**src/rtl/midi_transmit.sv**
```systemverilog
// midi_transmit: serialises a 1-3 byte MIDI message as 8N1 frames on midi_out
// Ports: clck/rst (async active-high); msg_valid/msg_ready handshake with
// status_byte, data1, data2, msg_len (0 = null message); midi_out serial line
// (idle high); busy while a message is in flight; byte_done pulses on the last
// clock of each stop bit.
// Optional: define MIDI_TX_RUNNING_STATUS_EN to skip a repeated channel status.
module midi_transmit #(
  parameter int CLKS_PER_BIT    = 128,
  parameter int HALF_STOP_EXTRA = 0
) (
  input  logic       clck,
  input  logic       rst,
  input  logic       msg_valid,
  output logic       msg_ready,
  input  logic [7:0] status_byte,
  input  logic [7:0] data1,
  input  logic [7:0] data2,
  input  logic [1:0] msg_len,
  output logic       midi_out,
  output logic       busy,
  output logic       byte_done
);
  localparam int CW = CLKS_PER_BIT > 1 ? $clog2(CLKS_PER_BIT) : 1;
  localparam logic [CW-1:0] CNT_LAST = CW'(CLKS_PER_BIT - 1);
  localparam logic [CW-1:0] GAP_LAST = CW'(HALF_STOP_EXTRA > 0 ? HALF_STOP_EXTRA - 1 : 0);
  typedef enum logic [2:0] {IDLE, START, DATA, STOP, GAP} state_t;
  state_t state, state_n;
  logic [CW-1:0] cnt, cnt_n;
  logic [2:0] bit_idx, bit_n;
  logic [1:0] byte_idx, byte_n, len_r;
  logic [7:0] b0, b1, b2, cur;
  logic go, skip, mo_d;
  assign go = msg_valid && msg_ready && msg_len != 2'd0;
`ifdef MIDI_TX_RUNNING_STATUS_EN
  logic [7:0] last_status;
  logic chan;
  assign chan = status_byte >= 8'h80 && status_byte <= 8'hEF;
  assign skip = chan && status_byte == last_status && msg_len >= 2'd2;
  always_ff @(posedge clck or posedge rst)
    if (rst) last_status <= 8'h00;
    else if (go) last_status <= chan ? status_byte : status_byte <= 8'hF7 && status_byte >= 8'hF0 ? 8'h00 : last_status;
`else
  assign skip = 1'b0;
`endif
  always_ff @(posedge clck or posedge rst)
    if (rst) begin
      state     <= IDLE;
      cnt       <= '0;
      bit_idx   <= '0;
      byte_idx  <= '0;
      len_r     <= '0;
      b0        <= '0;
      b1        <= '0;
      b2        <= '0;
      midi_out  <= 1'b1;
      msg_ready <= 1'b0;
      busy      <= 1'b0;
    end else begin
      state     <= state_n;
      cnt       <= cnt_n;
      bit_idx   <= bit_n;
      byte_idx  <= byte_n;
      midi_out  <= mo_d;
      msg_ready <= state_n == IDLE;
      busy      <= state_n != IDLE;
      if (go) begin
        b0    <= status_byte;
        b1    <= data1;
        b2    <= data2;
        len_r <= msg_len;
      end
    end
  always_comb begin
    state_n = state;
    cnt_n   = cnt + CW'(1);
    bit_n   = bit_idx;
    byte_n  = byte_idx;
    case (state)
      IDLE: begin
        cnt_n = '0;
        if (go) begin
          state_n = START;
          byte_n  = skip ? 2'd1 : 2'd0;
        end
      end
      START:
        if (cnt == CNT_LAST) begin
          state_n = DATA;
          cnt_n   = '0;
          bit_n   = 3'd0;
        end
      DATA:
        if (cnt == CNT_LAST) begin
          cnt_n   = '0;
          bit_n   = bit_idx + 3'd1;
          state_n = bit_idx == 3'd7 ? STOP : DATA;
        end
      STOP:
        if (cnt == CNT_LAST) begin
          cnt_n = '0;
          if (byte_idx == len_r - 2'd1) state_n = HALF_STOP_EXTRA > 0 ? GAP : IDLE;
          else begin
            state_n = START;
            byte_n  = byte_idx + 2'd1;
          end
        end
      GAP:
        if (cnt == GAP_LAST) begin
          state_n = IDLE;
          cnt_n   = '0;
        end
      default: begin
        state_n = IDLE;
        cnt_n   = '0;
      end
    endcase
  end
  always_comb begin
    cur       = byte_n == 2'd0 ? b0 : byte_n == 2'd1 ? b1 & 8'h7F : b2 & 8'h7F;
    mo_d      = state_n == DATA ? cur[bit_n] : state_n != START;
    byte_done = state == STOP && cnt == CNT_LAST;
  end
endmodule

```
**config.mk**
```make
export PLATFORM = asap7
export DESIGN_NAME = midi_transmit
export DESIGN_NICKNAME = d
export VERILOG_FILES = /design/src/rtl/midi_transmit.sv
export SDC_FILE = /design/constraint.sdc
export NUM_CORES = 1
export LEC_CHECK = 0
export ABC_CLOCK_PERIOD_IN_PS = 320
export BUFFER_PORTS_ARGS = -buffer_cell BUFx4_ASAP7_75t_R
export CORE_ASPECT_RATIO = 0.8
export CORE_UTILIZATION = 40
export CORNER = BC
export CTS_CLUSTER_SIZE = 20
export DETAILED_ROUTE_END_ITERATION = 8
export GPL_TIMING_DRIVEN = 0
export PLACE_DENSITY = 0.62
export SKIP_LAST_GASP = 1
export SYNTH_ARGS = -nofsm -noshare
export SYNTH_HDL_FRONTEND = slang
export SYNTH_SLANG_ARGS = --single-unit
```
**constraint.sdc**
```tcl
# times in ps, capacitances in fF
create_clock -name clck -period 320 [get_ports clck]
set_clock_uncertainty 5 [all_clocks]
set_input_delay 64 -clock clck [delete_from_list [all_inputs] [get_ports clck]]
set_output_delay 64 -clock clck [all_outputs]
set_load 2 [all_outputs]
```
* After elaboration in Yosys (flattened, before gate mapping)
Cells that the tools add are included.
** Storage, ports and cells
- Flip-flop bits (word level) :: 42
- Bits of input ports :: 29
- Output and inout bits :: 4
- Word-level logic and storage cells :: 59
** Cells by class
- $add $sub $neg :: 4
- Magnitude comparators :: 1
- Eq/ne operators :: 10
- Mux-type cells :: 23
- Reduce and logical (&&, ||, !) cells :: 10
** Operators with widths (number)
- 3-bit two-way mux :: 7
- 7-bit two-way mux :: 3
- 3-bit case mux with 5 select lines :: 1
- 7-bit case mux with 2 select lines :: 1
- 3-bit by 2-bit == test with 1-bit output (second input constant) :: 3
- 8-bit two-way mux :: 1
- 7-bit by 1-bit adder with 7-bit output (second input constant) :: 1
- 7-bit == test (second input constant) :: 1
- 7-bit zero test :: 1
- 3-bit == test (second input constant) :: 2
- 3-bit zero test :: 2
- 2-bit two-way mux :: 3
- 3-bit case mux with 2 select lines :: 1
- 3-bit by 4-bit less-than comparator with 1-bit output (second input constant) :: 1
- 1-bit two-way mux :: 4
- 2-bit case mux with 2 select lines :: 1
- 3-bit by 1-bit adder with 3-bit output (second input constant) :: 1
- 1-bit binary-select mux with 3-bit select :: 1
- 3-bit by 1-bit == test with 1-bit output (second input constant) :: 1
- 1-bit logical AND :: 3
- 3-bit by 1-bit inequality test with 1-bit output (second input constant) :: 1
- 3-bit nonzero test :: 1
- 3-bit OR reduction :: 1
- 2-bit by 1-bit adder with 2-bit output (second input constant) :: 1
- 5 further kinds :: 5

* Longest topological paths before layout
Gate-level depths: netlist of run 1.
- Word-level depth :: 11
- Gate-level depth with buffers :: 11
- Mapped depth without buffers :: 9

* Worst setup path after synthesis of run 1
OpenSTA, ideal clock, no wires.
- Path type :: reg2reg
- Start point :: register cnt[1]
- End point :: register midi_out
- Arrival time :: 290.7 ps
- Required time :: 309.8 ps
- Setup slack :: 19.1 ps
- Stages on the path, launching flop included :: 11
- Path buffers :: 1
- Clock period less this slack :: 300.9 ps
- Cell sequence :: DFFASRHQNx1 -> OR5x1 -> OR5x1 -> OR3x1 -> AO21x1 -> BUFx6f -> OA21x2 -> AO221x1 -> AO221x1 -> OA211x2 -> OA21x2
** Between the ends
- Longest elaborated chain between the ends :: 9
- Elaborated cells between the ends (all ways) :: 21
- Classes of those cells :: 4 x eq/ne; 15 x mux; 2 x reduce/logical
** Ends and longest elaborated chain
- from (decl) :: RTL line 28 : logic [CW-1:0] cnt, cnt_n;
- from (signal assigned) :: RTL line 60 : cnt <= cnt_n;
- 7-bit == test :: RTL line 87, 93, 99
- 2-bit two-way mux :: RTL line 99 : if (cnt == CNT_LAST) begin
- 2-bit case mux with 2 select lines :: RTL line 78 : case (state)
- 2-bit by 1-bit == test with 1-bit output :: RTL line 119 : cur = byte_n == 2'd0 ? b0 : byte_n == 2'd1 ? b1 & 8'h7F : b2 & 8'h7F;
- 7-bit two-way mux :: RTL line 119
- 8-bit two-way mux :: RTL line 119
- 1-bit binary-select mux with 3-bit select :: RTL line 120 : mo_d = state_n == DATA ? cur[bit_n] : state_n != START;
- 1-bit two-way mux (implied by the code) :: RTL line 120
- 1-bit two-way mux * :: RTL line 120
- named net mo_d :: RTL line 32 : logic go, skip, mo_d;
- to (signal assigned) :: RTL line 63 : midi_out <= mo_d;
- to (decl) :: RTL line 19 : output logic midi_out,
Mark *: on every way through the listed nets, which the timed path passes. The rest lies on a longest branch. The select of a mux whose other input is x is not followed.
A chain may end at the register's enable or synchronous reset.

* Worst setup path in the final report of run 1
- Start point :: register cnt[0]
- End point :: register midi_out
** Between the ends
- Longest elaborated chain between the ends :: 9
- Elaborated cells between the ends (all ways) :: 21
- Classes of those cells :: 4 x eq/ne; 15 x mux; 2 x reduce/logical
** Ends and longest elaborated chain
- 7-bit == test * :: RTL line 99
- 2-bit two-way mux * :: RTL line 99
- 2-bit case mux with 2 select lines * :: RTL line 78
- named net byte_n[1] :: RTL line 30 : logic [1:0] byte_idx, byte_n, len_r;
- 2-bit by 1-bit == test with 1-bit output :: RTL line 119
- 7-bit two-way mux :: RTL line 119
- 8-bit two-way mux * :: RTL line 119
- 1-bit binary-select mux with 3-bit select * :: RTL line 120
- 1-bit two-way mux (implied by the code) * :: RTL line 120
- 1-bit two-way mux * :: RTL line 120
- named net mo_d :: RTL line 32
Marks and branches as above.

==> impl_results.md, run 1 <==
- Tot GR Track Use: 0.0621
- Maximum VDD drop: 0.00580 V
- Worst Setup End Kind: flop
- Drt pass-1 iters: 2
- CTS max path bufs: 2
- I/O pins: 33
- Synth top cells by count: DFFASRHQNx1 (42), NAND2x1 (40), OA21x2 (34), INVx1 (26)
- Hold Fails Final Rpt: 0
- CTS tree: built
- Fmax: 3.22 GHz
- Post-layout minimum cycle time: 310 ps
- Crit-path max cell delay: 46 ps
- Initial Utilization: 0.407
- M3 wire len: 288 um
- Max Used Layer: M5
- RSZ-0062 raised after global routing: false
- Fin area: 41.7 um2
- Multi-input logic area: 15.4 um2
- Hold slack: 35.5 ps
- PwrDens: 21700 mW/mm2
- M4 WL: 37 um
- Die Width: 12.3 um
- Clock network power share: 0.138
- Yosys cell types: 29
- Top-area cell type share of the netlist area: 0.474
- Crit path cell chain: BUFx6f, OR5x1, OR5x1, BUFx3, OAI21x1, AO21x1, BUFx6f, INVx2, AO221x1, AO221x1, OA211x2, OA21x2
- CP Launch Type: flop
- Worst slew pin tran: 262 ps
- Yosys Warn Count: 1
- Cts hold-fix bufs: 0
- Wl on M2: 256 um
- First-pass GRT wire length: 982 um
- Overflow after GRT: 0
- CTS HTree Levels: 2
- Leak: 0.0213 uW
- Detailed-route via count: 2288
- Final setup violating endpoints: 0
- Number of global-route vias before repair: 2150
- Syn-to-layout area delta: 24.0%
- Cts repair resizes: 0
- Setup_tns: 0 ps
- Routed Antenna Nets: 0
- Total CTS buffers: 5
- Sink Count: 42
- Clock Latency Late Sink: 40 ps
- Fillers: 473
- Average size of a mapped cell: 0.145 um2
- Crit path kind: flop to flop
- Sw frac: 0.342
- Chip height: 10.2 um
- P_int: 594 uW
- Seq pwr share: 0.393
- Share of cells above drive strength 1: 0.340
- Crit path max-delay cell type: DFFASRHQNx1
- Net load switching power: 309 uW
- Most frequent cell after synthesis: DFFASRHQNx1
- Half-perimeter wire length after placement: 446 um
- Seq/Total Area, Yosys: 0.474
- Tcrit/Tclk final: 0.970
- Die area: 125 um2
- Sequential cell area: 15.9 um2
- Pins Over Slew Limit: 0
- Max cap viols: 0
- Drc violations: 0
- Routed vias/inst: 6.05
- Status: complete, no violations
- Peak fanout along the critical path: 10
- Leading area contributor after synthesis: DFFASRHQNx1
- # rows: 30
- Slew HR: 0.183
- Syn Inst Count: 232
- Largest net degree at the start of global routing: 43
- Final GP Congestion: 0.503
- Fin nets: 346
- CTS root buf: BUFx2
- Area contributors post-synth: DFFASRHQNx1 (47%), NAND2x1 (10%), OA21x2 (10%)
- DR iter-0 viols: 153
- Crit path DAT: 344 ps
- Worst Hold Depth: 2
- Final WL: 603 um
- Cell area after placement: 40.2 um2
- Ys async rst share: 1.00
- Worst hold path type: primary input to flop
- R2r worst-path depth: 12
- Critical Path RT: 353 ps
- Synth Register Bits: 42
- Ant diodes: 0
- I/O Buffers: 30
- Reg clk slew, reported paths: 28 ps
- Logic pwr share: 0.468
- Main synth FF type: DFFASRHQNx1
- Post-DR wirelength/cell: 1.60 um
- Core Box Area: 82.7 um2
- Cell Area, Synth: 33.6 um2
cell families (layout without fill, tap and decap cells):
logic type,Yosys count,count (layout),synth area share
buffers and inverters,40,85,0.0685
xor gates and xnor gates,4,4,0.0191
DFF,42,42,0.474
AOI/OAI and AO/OA,68,68,0.232
and+or+nand+nor,77,77,0.206
other,1,42,0.00130
cell type report:
cell class	count	share of cell area
buffer	13	0.0266
clock buffer	8	0.0203
inverter	27	0.0287
multi-input combinational	149	0.368
sequential	42	0.382
tap	60	0.0420
tie	42	0.0441
timing repair buffer	37	0.0881
power by group through the flow:
stage	clock network (uW)	logic, uW	registers, uW
after detailed placement	0	408	365
after floorplan	0	357	358
after global placement	0	406	366
final	125	423	355
after global routing	133	442	361
after CTS	126	415	357
critical path, delay by kind of cell (launching register included):
kind / cells / cell delay (ps)
AO/OA/AOI/OAI: 6 / 112
AND/OR/NAND/NOR: 2 / 78
buffers and inverters: 4 / 64
flip-flops: 1 / 46
placed cells by master (no fill, tap or decap), drive strengths merged, types with 2 or more instances in the layout:
cell	netlist	layout
BUF	13	58
OR3	7	7
NOR2	4	4
OR2	6	6
OR5	2	2
NAND2	40	40
DFFASRHQN	42	42
OAI21	8	8
OA21	34	34
AND2	3	3
AOI211	3	3
AO221	6	6
INV	27	27
TIEHI	1	42
AND3	10	10
AO21	10	10
AND4	2	2
OR4	2	2
XOR2	3	3
OAI22	3	3
state kept, by name (all words and copies together), names as in the netlist:
name       cells
bit_idx        3
state          3
busy           1
len_r          2
b0             8
b2             7
byte_idx       2
msg_ready      1
cnt            7
midi_out       1
b1             7
repair_timing:
action                                  4_1_cts  5_1_grt
gates cloned                                  0        0
pin swaps                                     0        1
endpoints found under the setup margin        1        1
setup buffers                                 1        6
final timing paths:
path / from / endpoint / slack [ps]
worst max-delay path: cnt[0] / midi_out / 10
worst min-delay path: data1[1] / b1[1] / 35
worst max register to register: cnt[0] / midi_out / 10
worst min register to register: b0[0] / b0[0] / 44
max in group asynchronous: rst / midi_out / 142
min in group asynchronous: rst / state[1] / 90
metrics by stage:
step | total power, uW | instances | utilization | worst slack [ps]
after floorplan | 715 | 273 | - | 19.1
after global placement | 771 | 363 | 0.487 | 4.29
after detailed placement | 774 | 363 | 0.487 | 4.50
after CTS | 898 | 372 | 0.498 | 2.18
after global routing | 936 | 378 | 0.504 | 0.956
final | 903 | 378 | 0.504 | 9.57
per-layer routing:
layer	global-route usage	up-vias
M1	-	904
M3	0.121	81
M4	0.0223	23
M2	0.141	1280
M7	0	-
M5	0.0183	0
M6	0	0
No activity file was read; power rests on OpenSTA's default activity.
==> run 2, diff against run 1 <==
--- a/config.mk
+++ b/config.mk
@@ -8,6 +8,7 @@
 export ABC_CLOCK_PERIOD_IN_PS = 320
 export BUFFER_PORTS_ARGS = -buffer_cell BUFx4_ASAP7_75t_R
 export CORE_ASPECT_RATIO = 0.8
+export CORE_MARGIN = 1.2
 export CORE_UTILIZATION = 40
 export CORNER = BC
 export CTS_CLUSTER_SIZE = 20
==> impl_results.md, run 2 (same netlist as run 1, synthesis figures left out) <==
- Status: complete, no violations
- Tot GR Track Use: 0.0567
- CTS max path bufs: 2
- Half-perimeter wire length after placement: 447 um
- Net load switching power: 308 uW
- Core Box Area: 79.9 um2
- CTS tree: built
- Max cap viols: 0
- Power, Total: 897 uW
- Maximum VDD drop: 0.00544 V
- Clock Latency Late Sink: 40 ps
- Worst slew pin tran: 268 ps
- Die area: 134 um2
- Fin nets: 342
- Cts hold-fix bufs: 0
- Initial Utilization: 0.421
- PwrDens: 21700 mW/mm2
- Setup_tns: 0 ps
- Sink Count: 42
- Hold Fails Final Rpt: 0
- Hold slack: 34.9 ps
- Logic pwr share: 0.463
- Number of global-route vias before repair: 2035
- CTS root buf: BUFx2
- Syn-to-layout area delta: 22.8%
- Total CTS buffers: 5
- Routed Antenna Nets: 0
- Die Width: 12.7 um
- Fillers: 427
- Crit path kind: flop to flop
- Post-layout minimum cycle time: 312 ps
- Pins Over Slew Limit: 0
- Largest net degree at the start of global routing: 43
- Peak fanout along the critical path: 10
- I/O Buffers: 30
- Post-DR wirelength/cell: 1.63 um
- Leak: 0.0207 uW
- CTS HTree Levels: 2
- P_int: 589 uW
- Clock network power share: 0.140
- Fmax: 3.21 GHz
- # rows: 29
- Tcrit/Tclk final: 0.974
- Sw frac: 0.344
- First-pass GRT wire length: 992 um
- CP Launch Type: flop
- RSZ-0062 raised after global routing: false
- Reg clk slew, reported paths: 30 ps
- Final GP Congestion: 0.575
- Final Util: 0.517
- Overflow after GRT: 0
- Cts repair resizes: 0
- Slew HR: 0.163
- Seq pwr share: 0.397
- Drt pass-1 iters: 2
- Chip height: 10.6 um
- Max reg flops: 8
- Final setup violating endpoints: 0
- Drc violations: 0
- Biggest register: b0
- Cell area after placement: 40.2 um2
- Worst Setup End Kind: flop
- Critical Path RT: 351 ps
- Detailed-route via count: 2290
- Fin area: 41.3 um2
- Crit path DAT: 343 ps
- Routed vias/inst: 6.16
- Ant diodes: 0
- I/O pins: 33
- DR iter-0 viols: 92
- Share of cells above drive strength 1: 0.331
- Worst hold path type: primary input to flop
- Most frequent cells in the layout: DFFASRHQNx1 (42), TIEHIx1 (42), NAND2x1 (40)
- Final WL: 605 um
run 2: cell types whose count changed in the layout (fill, tap and decap cells not counted), sizes merged:
cell / change
BUF: -4
run 2: timing repair:
action	in CTS	in global routing
setup buffers	1	2
setup endpoints to repair	1	1
pin swaps	0	1
run 2: per-stage QoR:
| step | setup slack, ps | instances |
|---|---|---|
| 6_report | 8.39 | 372 |
| 5_1_grt | 0.980 | 372 |
| 4_1_cts | 2.03 | 370 |
| 3_5_place_dp | 5.17 | 361 |
| 3_3_place_gp | 3.95 | 361 |
| 2_1_floorplan | 19.1 | 273 |
run 2: final timing paths:
kind	from	end	slack, ps	depth (start not counted)
max in group asynchronous	rst	midi_out	142	2
min	status_byte[2]	b0[2]	35	2
max reg2reg	cnt[0]	midi_out	8	11
min in group asynchronous	rst	state[1]	89	2
min reg2reg	b2[6]	b2[6]	45	2
max	cnt[0]	midi_out	8	11
run 2: critical path: stages, from the launching register on:
cell and delay [ps]:
DFFASRHQNx1 46, BUFx6f 17, OR5x1 38, OR5x1 43, OR3x1 24, AO21x1 17, BUFx6f 16, OA21x2 14
AO221x1 20, AO221x1 20, OA211x2 27, OA21x2 17
run 2: power by group through the flow:
stage	Clock [uW]	Sequential (uW)	Combinational [uW]
3_3_place_gp	0	367	404
3_5_place_dp	0	366	406
2_1_floorplan	0	358	357
6_report	126	357	415
4_1_cts	126	358	413
5_1_grt	132	362	436
run 2: layout make-up:
cell class                 count  area [um2]  share of cell area
tap                           58        1.69              0.0410
inverter                      27        1.20              0.0290
clock buffer                   8       0.846              0.0205
tie                           42        1.84              0.0445
sequential                    42        15.9               0.386
buffer                        13        1.11              0.0268
multi-input combinational    149        15.4               0.372
timing repair buffer          33        3.32              0.0805
run 2: per-layer routing:
| layer | track usage | wire length (um) | vias up |
|---|---|---|---|
| M7 | 0 | 0 | - |
| M2 | 0.151 | 290 | 1282 |
| M6 | 0 | 0 | 0 |
| M5 | 0.0131 | 15 | 0 |
| M3 | 0.0914 | 248 | 94 |
| M1 | - | - | 896 |
| M4 | 0.0242 | 51 | 18 |
==> run 3, diff against run 2 <==
--- a/config.mk
+++ b/config.mk
@@ -5,6 +5,7 @@
 export SDC_FILE = /design/constraint.sdc
 export NUM_CORES = 1
 export LEC_CHECK = 0
+export ABC_AREA = 1
 export ABC_CLOCK_PERIOD_IN_PS = 320
 export BUFFER_PORTS_ARGS = -buffer_cell BUFx4_ASAP7_75t_R
 export CORE_ASPECT_RATIO = 0.8
==> impl_results.md, run 3 <==
- Cts repair resizes: 0
- CTS root buf: BUFx4
- Post-layout minimum cycle time: 278 ps
- Average size of a mapped cell: 0.140 um2
- Routed vias/inst: 5.79
- CTS tree: built
- M2 Use GR: 0.152
- Biggest register: b0
- Worst Setup End Kind: flop
- I/O Buffers: 30
- Overflow after GRT: 0
- Seq/Total Area, Yosys: 0.435
- Max reg flops: 8
- Largest net degree at the start of global routing: 43
- CTS HTree Levels: 2
- Main synth FF type: DFFASRHQNx1
- First-pass GRT wire length: 1.03 mm
- Area contributors post-synth: DFFASRHQNx1 (43%), NOR2x1 (10%), AO21x1 (7.6%)
- Most frequent cells in the layout: NOR2x1 (42), DFFASRHQNx1 (42), TIEHIx1 (42)
- Syn Inst Count: 261
- Cts hold-fix bufs: 0
- Routed Antenna Nets: 0
- Ant diodes: 0
- Setup_tns: 0 ps
- Worst slew pin tran: 83.9 ps
- Final setup violating endpoints: 0
- Final std cells w/o fill: 404
- Leak: 0.0260 uW
- Ys async rst share: 1.00
- Synth Register Bits: 42
- Crit path kind: flop to flop
- Postcts setup bufs: 0
- Die area: 144 um2
- Leading area contributor after synthesis: DFFASRHQNx1
- # rows: 31
- Chip height: 11.0 um
- Critical Path RT: 345 ps
- Yosys cell types: 27
- M3 track demand over resource: 0.0917
- Initial Utilization: 0.411
- CP Launch Point: cnt[4]
- Worst hold path type: primary input to flop
- Slew HR: 0.738
- FF-to-FF Start: cnt[4]
- I/O pins: 33
- Hold_sp: data2[4]
- Die Width: 13.1 um
- CTS max path bufs: 2
- Share of cells above drive strength 1: 0.281
- Status: complete, no violations
- Number of global-route vias before repair: 2226
- Maximum VDD drop: 0.00301 V
- DR iter-0 viols: 72
- Clock Latency Late Sink: 44 ps
- Tcrit/Tclk final: 0.870
- Hold Fails Final Rpt: 0
- Syn-to-layout area delta: 21.5%
- Peak fanout along the critical path: 9
- RSZ-0062 raised after global routing: false
- Busiest grt layer: M2
- Sink Count: 42
- Placed Cells: 394
- Fin nets: 370
- Drc violations: 0
- Half-perimeter wire length after placement: 492 um
- Synth top cells by count: DFFASRHQNx1 (42), NOR2x1 (42), AO21x1 (32), INVx1 (24), NAND2x1 (20)
- Pins Over Slew Limit: 0
- Final WL: 629 um
- Yosys Warn Count: 1
- Drt pass-1 iters: 4
- Tot GR Track Use: 0.0559
- Top-area cell type share of the netlist area: 0.435
- PwrDens: 6500 mW/mm2
- R2r worst-path depth: 14
- Final GP Congestion: 0.553
- M4 Usage GRT: 0.0201
- Crit path DAT: 303 ps
- Detailed-route via count: 2339
- Fmax: 3.59 GHz
- Cell Area, Synth: 36.6 um2
- Post-DR wirelength/cell: 1.56 um
- Max cap viols: 0
- Worst Hold Depth: 2
- Total CTS buffers: 5
- Reg clk slew, reported paths: 21 ps
- CP Launch Type: flop
- Core Box Area: 89.0 um2
run 3: worst paths after layout:
kind	end	slack [ps]
max	midi_out	42
min	b2[4]	31
max reg2reg	midi_out	42
min reg2reg	b1[1]	48
max in group asynchronous	byte_idx[1]	197
min in group asynchronous	state[1]	37
run 3: worst max-delay path, stage by stage (launching register included):
cell and delay, ps:
DFFASRHQNx1 61, NOR2x2 18, NAND2x2 16, NOR2x2 18, NAND2x2 14, OAI21x1 12, NAND2x2 27, NAND2x2 17
INVx3 13, NAND2x1 8, AOI21x1 11, OAI21x1 8, NOR2x1 11, OAI21x1 11, NAND2x2 9
run 3: power breakdown:
part	leakage, uW	internal [uW]	switching, uW
clock	0.000560	43.6	71.9
combinational	0.0203	11.9	11.0
sequential	0.00512	151	0
total	0.0260	206	82.9
run 3: layout make-up:
type	instances	area, um2
repair buffers	32	3.53
fillers	519	44.5
plain buffers	9	0.656
inverters	30	1.44
well taps	62	1.81
clock buffers	5	0.510
tie cells	42	1.84
flip-flops and latches	42	15.9
clock inverters	3	0.248
multi-input cells	179	18.6
run 3: stage by stage:
stage	worst slack (ps)	power [uW]	hold WS, ps	area (um2)	utilization
2_1_floorplan	63.6	164	45.4	38.4	-
3_3_place_gp	36.1	177	47.6	43.3	0.486
3_5_place_dp	38.0	177	47.8	43.3	0.486
4_1_cts	40.7	291	31.2	44.0	0.495
5_1_grt	29.5	298	29.3	44.5	0.500
6_report	41.6	289	30.9	44.5	0.500
run 3: metal layers:
metal | vias to the layer above | wire length [um]
M6 | 0 | 0
M4 | 20 | 51
M5 | 0 | 18
M2 | 1272 | 302
M3 | 97 | 257
M7 | - | 0
M1 | 950 | -
run 3: logic make-up after synthesis:
group	after synthesis	share of synthesized area
AND/OR/NAND/NOR	107	0.295
AO/OA/AOI/OAI	67	0.190
flip-flops	42	0.435
buffers and inverters	39	0.0573
XOR/XNOR	4	0.0175
adder cells (fa/ha/maj)	1	0.00358
other	1	0.00119
